--- src/rtl/reg_file_pkg.sv ---
// Shared CPU package: datapath widths and architectural constants used by
// the register file, the alu and the decoder.
package reg_file_pkg;

  localparam int DATA_W = 32;
  localparam int ADDR_W = 5;
  localparam int unsigned REG_ZERO = 0;

endpackage : reg_file_pkg

--- src/rtl/reg_file.sv ---
// Two-read/one-write register file with hardwired-zero register 0,
// combinational reads and same-cycle write-to-read bypass on both ports.
module reg_file #(
  parameter int DATA_W = reg_file_pkg::DATA_W,
  parameter int ADDR_W = reg_file_pkg::ADDR_W
) (
  input  logic              clk,
  input  logic              rst,
  input  logic [ADDR_W-1:0] r_addr1,
  input  logic [ADDR_W-1:0] r_addr2,
  input  logic              w_en,
  input  logic [ADDR_W-1:0] w_addr,
  input  logic [DATA_W-1:0] w_data,
  output logic [DATA_W-1:0] r_data1,
  output logic [DATA_W-1:0] r_data2
);

  import reg_file_pkg::*;

  localparam int NUM_REGS = 2 ** ADDR_W;
  localparam logic [ADDR_W-1:0] ZERO_ADDR = ADDR_W'(REG_ZERO);

  logic [DATA_W-1:0] regs_r [NUM_REGS];
  logic              wr_live_s;
  logic [DATA_W-1:0] rd1_s;
  logic [DATA_W-1:0] rd2_s;

  // A write is only live outside reset and never towards the zero register;
  // the same qualifier gates both the storage update and the bypass.
  assign wr_live_s = w_en && !rst && (w_addr != ZERO_ADDR);

  // Storage: single-cycle clear on reset, otherwise one qualified write per edge.
  always_ff @(posedge clk) begin
    if (rst) begin
      for (int i = 0; i < NUM_REGS; i++) begin
        regs_r[i] <= {DATA_W{1'b0}};
      end
    end else if (wr_live_s) begin
      regs_r[w_addr] <= w_data;
    end
  end

  // Read port 1: stored value, overridden by the in-flight write on a hit.
  always_comb begin
    rd1_s = regs_r[r_addr1];
    if (wr_live_s && (r_addr1 == w_addr)) begin
      rd1_s = w_data;
    end else begin
      rd1_s = regs_r[r_addr1];
    end
  end

  // Read port 2: independent copy of the same bypass comparator.
  always_comb begin
    rd2_s = regs_r[r_addr2];
    if (wr_live_s && (r_addr2 == w_addr)) begin
      rd2_s = w_data;
    end else begin
      rd2_s = regs_r[r_addr2];
    end
  end

  assign r_data1 = rd1_s;
  assign r_data2 = rd2_s;

endmodule : reg_file

--- config.mk ---
export PLATFORM = ihp-sg13g2
export DESIGN_NAME = reg_file
export DESIGN_NICKNAME = d
export VERILOG_FILES = /design/src/rtl/reg_file_pkg.sv /design/src/rtl/reg_file.sv
export SDC_FILE = /design/constraint.sdc
export NUM_CORES = 2
export LEC_CHECK = 0
export BUFFER_PORTS_ARGS = -buffer_cell sg13g2_buf_2
export CAP_MARGIN = 20
export CORE_MARGIN = 35
export CORE_UTILIZATION = 45
export CTS_CLUSTER_SIZE = 8
export DETAILED_ROUTE_END_ITERATION = 6
export SKIP_CTS_REPAIR_TIMING = 1
export SLEW_MARGIN = 20
export SYNTH_ARGS = -nofsm -noshare
export SYNTH_HDL_FRONTEND = slang
export SYNTH_SLANG_ARGS = --single-unit
--- constraint.sdc ---
create_clock -name clk -period 2.1 [get_ports clk]
set_input_delay 0.42 -clock clk [delete_from_list [all_inputs] [get_ports clk]]
set_output_delay 0.42 -clock clk [all_outputs]
set_load 0.02 [all_outputs]
Yosys cells after proc, flatten, opt, wreduce, memory -nomap -nowiden
Memory sizes are Yosys's and may differ from the RTL's.
Cells that the tools add are included.
W data, S select, Z words.
{"block": "classes", "magnitude_cmp": 0, "n_reduce_logical": 7, "shifts": 0, "div_mod_pow": 0, "eq_ne": 2, "n_mux": 10, "add_sub_neg": 0, "bitwise": 0, "multipliers": 0}
{"operator": "$mux W32", "count": 3}
{"operator": "$reduce_or A32 Y1", "count": 1}
{"operator": "$eq A5 B5 Y1", "count": 2}
{"operator": "$mux W1", "count": 6}
{"operator": "$mux W5", "count": 1}
{"operator": "$reduce_bool A5 Y1", "count": 1}
{"operator": "$logic_and A1 B1 Y1", "count": 4}
{"operator": "$logic_not A1 Y1", "count": 1}
{"block": "word_totals", "mem_bits_ro": 0, "memories": 1, "output_inout_bits": 64, "latch_bits": 0, "ramBits": 1024, "reg_bits": 0, "elab_cells": 20}
{"memory": "regs_r", "words": 32, "word_bits": 32, "read_ports": 2, "rd_clocked_by_memory_dff": 0, "wr": 32, "line": "reg_file.sv:23", "text": "logic [DATA_W-1:0] regs_r [NUM_REGS];"}

Longest topological paths before layout
{"block": "logic_depth", "depth_word": 8, "mapped_depth": 12, "mapped_depth_nobuf": 6}

Worst setup path before layout
OpenSTA, ideal clock, no wires.
{"block": "synth_path", "path_type": "input-to-output", "startpoint": "input port r_addr2[0]", "endpoint": "output port r_data2[15]", "n_path_buf": 4, "required_ns": 1.680, "t_arrival_ns": 1.420, "path_slack_ns": 0.260, "stages": 8, "cell_sequence": "buf_4 -> buf_8 -> buf_8 -> buf_8 -> mux4_1 -> a221oi_1 -> nand3_1 -> mux2_1"}
{"block": "synth_between", "elab_chain_len": 3, "elab_cells_between_ends": 4, "cone_classes": "eq/ne: 1; mux: 1; reduce/logical: 1; memory: 1"}
{"item": "from (decl)", "line": "reg_file.sv:10", "text": "input logic [ADDR_W-1:0] r_addr2,"}
{"item": "parallel branches: the longest is 2 deep, another holds $mem_v2 Z32 W32"}
{"item": "$mux W32 (*)", "line": "reg_file.sv:56", "text": "if (wr_live_s && (r_addr2 == w_addr)) begin"}
{"item": "to (decl)", "line": "reg_file.sv:15", "text": "output logic [DATA_W-1:0] r_data2"}
Mark *: on every way between the ends.

Final worst setup path
{"block": "layout_path", "startpoint": "input port r_addr2[0]", "endpoint": "output port r_data2[25]"}
Same word-level chain as after synthesis.

==> flow_summary_export.csv <==
group,metric,value,unit
critical_path,path_class,"in -> out",
critical_path,crit_fanout,7,
yosys,synth_cells,6191,
grt,overflow,0,
cells_and_area,post-route-util,55.88,%
power,p_comb_share,9.5,%
min_path,hold_class,"in -> reg",
floorplanning,io_pins,114,
power,peakVddDrop,10570,uV
grt,grt_max_degree,17,
cells_and_area,reg_top3,"regs_r (992)",
grt,grt_first_pass_wirelength,445900,um
grt,grt_pass1_vias,51558,
critical_path,slowest_stage,"a22oi_1",
cells_and_area,multi_input_area,53250,um2
job,cap_violations,0,
detailed_routing,firstDrtPassIters,5,
clocking,cts_max_path_buffers,4,
critical_path,crit_top_cell,"buf_16",
yosys,synth.distinct_cells,36,
power,p_seq_share,52.6,%
outcome,status,"finished, violations left",
detailed_routing,vias,54471,
timing,fin_skew,0,ns
clocking,clk_latency,0.43,ns
outcome,violations,"fanout limit, setup timing",
placement,post-dp-hpwl,250400,um
cells_and_area,fin_cells,8200,
floorplanning,core_area,250800,um2
timing,slew_viol_final,0,
critical_path,worstPathRequired,1.68,ns
timing,setup_viol,55,
detailed_routing,wl_per_cell,39.40,um
critical_path,critPathMaxStageDelay,0.32,ns
placement,post-place-ws,-0.6438,ns
cells_and_area,layout-drive-gt1-share,16.04,%
detailed_routing,vias_per_cell,6.643,
floorplanning,die_h,572.7,um
power,p_switching,8563,uW
detailed_routing,finalWirelength,323100,um
floorplanning,initial_core_util,45.35,%
yosys,netlist_area,113700,um2
timing,worstMarginPinSlew,0.3766,ns
cells_and_area,n_fill_cell,12909,
timing,drv_fanout,1,
timing,post-route-min-period,2.334,ns
detailed_routing,drc,0,
power,power,49130,uW
power,pwr-share-clk,37.9,%
critical_path,path_cells,"buf_16 > buf_16 > buf_16 > buf_16 > buf_16 > buf_16 > mux2_1 > a221oi_1 > nor3_2 > a21oi_2 > a22oi_1 > buf_2 > buf_8",
floorplanning,nWellTaps,0,
power,switching_share,17.43,%
power,p_int,40560,uW
grt,antenna_found_initial,3,
critical_path,crit_arrival,1.91,ns
critical_path,worst-path-buf-inv,8,
timing,relSlewSlack,84.98,%
timing,worst_slack,-0.2338,ns
power,power.leakage,8.046,uW
yosys,ys_ff_latch,992,
timing,post-route-period-util,111.1,%
placement,place.gp.congestion,0.5339,
floorplanning,rows,132,
timing,tns,-4.655,ns
cells_and_area,largest_register_ffs,992,
cells_and_area,ff_latch_area,48650,um2
cells_and_area,largest_register,"regs_r",
timing,fmax,428.5,MHz
placement,portBuffers,113,
floorplanning,dieArea,328000,um2
yosys,ys_seq_area_share,42.73,%
detailed_routing,ant_nets,0,
cells_and_area,synthToLayoutAreaGrowth,23.20,%
clocking,clkTransAtPathRegs,0.02,ns
clocking,cts_tree,"built",
critical_path,end_kind,"output pin",
power,powerDensity,350.7,nW/um2
critical_path,cp-start-kind,"input port",
floorplanning,die_w,572.7,um
clocking,root_buffer,"buf_16",
clocking,cts_inserted_buffers,173,
detailed_routing,drt_iter0_markers,4758,
placement,placedCellCount,7900,
timing,final_hold_viol_count,0,
critical_path,crit_family,"buffers and inverters",
clocking,cts.sinks,992,
cells_and_area,final_nets,8247,
yosys,synth.yosys.warnings,1,
timing,rsz0062_at_grt,"true",
grt,grt_usage,12.08,%
yosys,avgSynthCellArea,18.37,um2
clocking,cts.htree.levels,5,
-- layer usage --
layer / GRT usage [%] / routed length, um / vias to the layer above / part of all wire, %
Metal4: 0.8437 / 25100 / 59 / 7.8
Metal1: - / - / 25735 / -
Metal3: 19.71 / 143000 / 2717 / 44
Metal2: 28.56 / 154000 / 25960 / 48
Metal5: 0.03170 / 1072 / - / 0.33
-- power groups by stage --
| stage | logic, uW | registers [uW] | clock network [uW] |
|---|---|---|---|
| finish | 4670 | 25900 | 18600 |
| detailed placement | 3970 | 26100 | 0 |
| global placement | 3950 | 26000 | 0 |
| CTS | 3980 | 25800 | 18500 |
| floorplan | 2730 | 26000 | 0 |
| global route | 4850 | 25900 | 19200 |
-- synth_stat cells --
cell type | number | area (um2)
or2_1 | 6 | 54.43
nand3_1 | 30 | 272.2
o21ai_1 | 1116 | 10120
and2_1 | 28 | 254.0
mux2_1 | 157 | 2849
nor2_1 | 118 | 856.4
mux4_1 | 397 | 15130
nor2b_2 | 8 | 101.6
xnor2_1 | 6 | 87.09
nand4_1 | 12 | 130.6
a21oi_1 | 56 | 508.0
a22oi_1 | 93 | 1009
nor4_1 | 19 | 206.8
or3_1 | 2 | 25.40
xor2_1 | 4 | 58.06
nor2_2 | 18 | 196.0
buf_8 | 296 | 6982
a21o_1 | 7 | 88.91
nor2b_1 | 54 | 489.9
buf_1 | 155 | 1125
dfrbpq_1 | 992 | 48600
inv_2 | 4 | 29.03
nand2_2 | 80 | 870.9
or4_1 | 1 | 14.52
and3_1 | 16 | 203.2
nand2_1 | 967 | 7018
nor3_1 | 50 | 453.6
inv_1 | 38 | 206.8
and3_2 | 1 | 12.70
buf_4 | 159 | 2308
nor4_2 | 3 | 65.32
nand2b_1 | 1065 | 9662
buf_2 | 80 | 725.8
buf_16 | 26 | 1179
tiehi | 1 | 7.258
a221oi_1 | 126 | 1829
-- stage by stage --
| step | hold slack, ns | instance area [um2] |
|---|---|---|
| floorplan | 0.2849 | 120900 |
| global placement | 0.2978 | 125400 |
| detailed placement | 0.3034 | 125400 |
| CTS | 0.08761 | 133400 |
| global route | 0.07371 | 140100 |
| finish | 0.2057 | 140100 |
-- final timing paths --
check,end,from,depth (start not counted),slack (ns)
worst max-delay path,r_data2[25],r_addr2[0],13,-0.23
worst max register to register,regs_r[30][7]$_SDFFCE_PN0P_,regs_r[30][7]$_SDFFCE_PN0P_,2,1.54
worst min register to register,regs_r[18][10]$_SDFFCE_PN0P_,regs_r[18][10]$_SDFFCE_PN0P_,2,0.31
worst min-delay path,regs_r[19][28]$_SDFFCE_PN0P_,w_data[28],3,0.21
-- cell usage in the layout (no fill, tap or decap), types with 88 or more instances in the layout --
cell type,Yosys,layout
buf_2,80,296
buf_16,26,300
nand2b_1,1065,1064
nand2_1,967,959
tiehi,1,992
o21ai_1,1116,1116
buf_4,159,102
a221oi_1,126,126
mux4_1,397,397
dfrbpq_1,992,961
buf_8,296,335
buf_1,155,700
nor2_1,118,96
mux2_1,157,141
a22oi_1,93,93
nand2_2,80,88
-- worst min-delay path: cells and delay by family --
kind	cells	cell delay (ns)
AND/OR/NAND/NOR	1	0.04
AO/OA/AOI/OAI	1	0.04
buffers and inverters	1	0.09
-- final cells by class --
| class | instances | area share, % |
|---|---|---|
| multi-input combinational | 4440 | 38.00 |
| tie | 992 | 5.138 |
| inverter | 42 | 0.1826 |
| timing repair buffer | 1556 | 16.22 |
| antenna | 1 | 0.003885 |
| clock buffer | 177 | 5.730 |
| sequential | 992 | 34.72 |
-- cells by family (layout without fill, tap and decap cells) --
kind of cell | count (synthesis) | after routing | share of synthesized area (%)
xor+xnor | 10 | 10 | 0.1276
other cells | 1 | 993 | 0.006382
flops | 992 | 992 | 42.73
compound gates | 1398 | 1398 | 11.92
mux | 554 | 554 | 15.81
simple gates | 2478 | 2478 | 18.37
buf+inv | 758 | 1775 | 11.04
(Power assumes the default switching activity.)
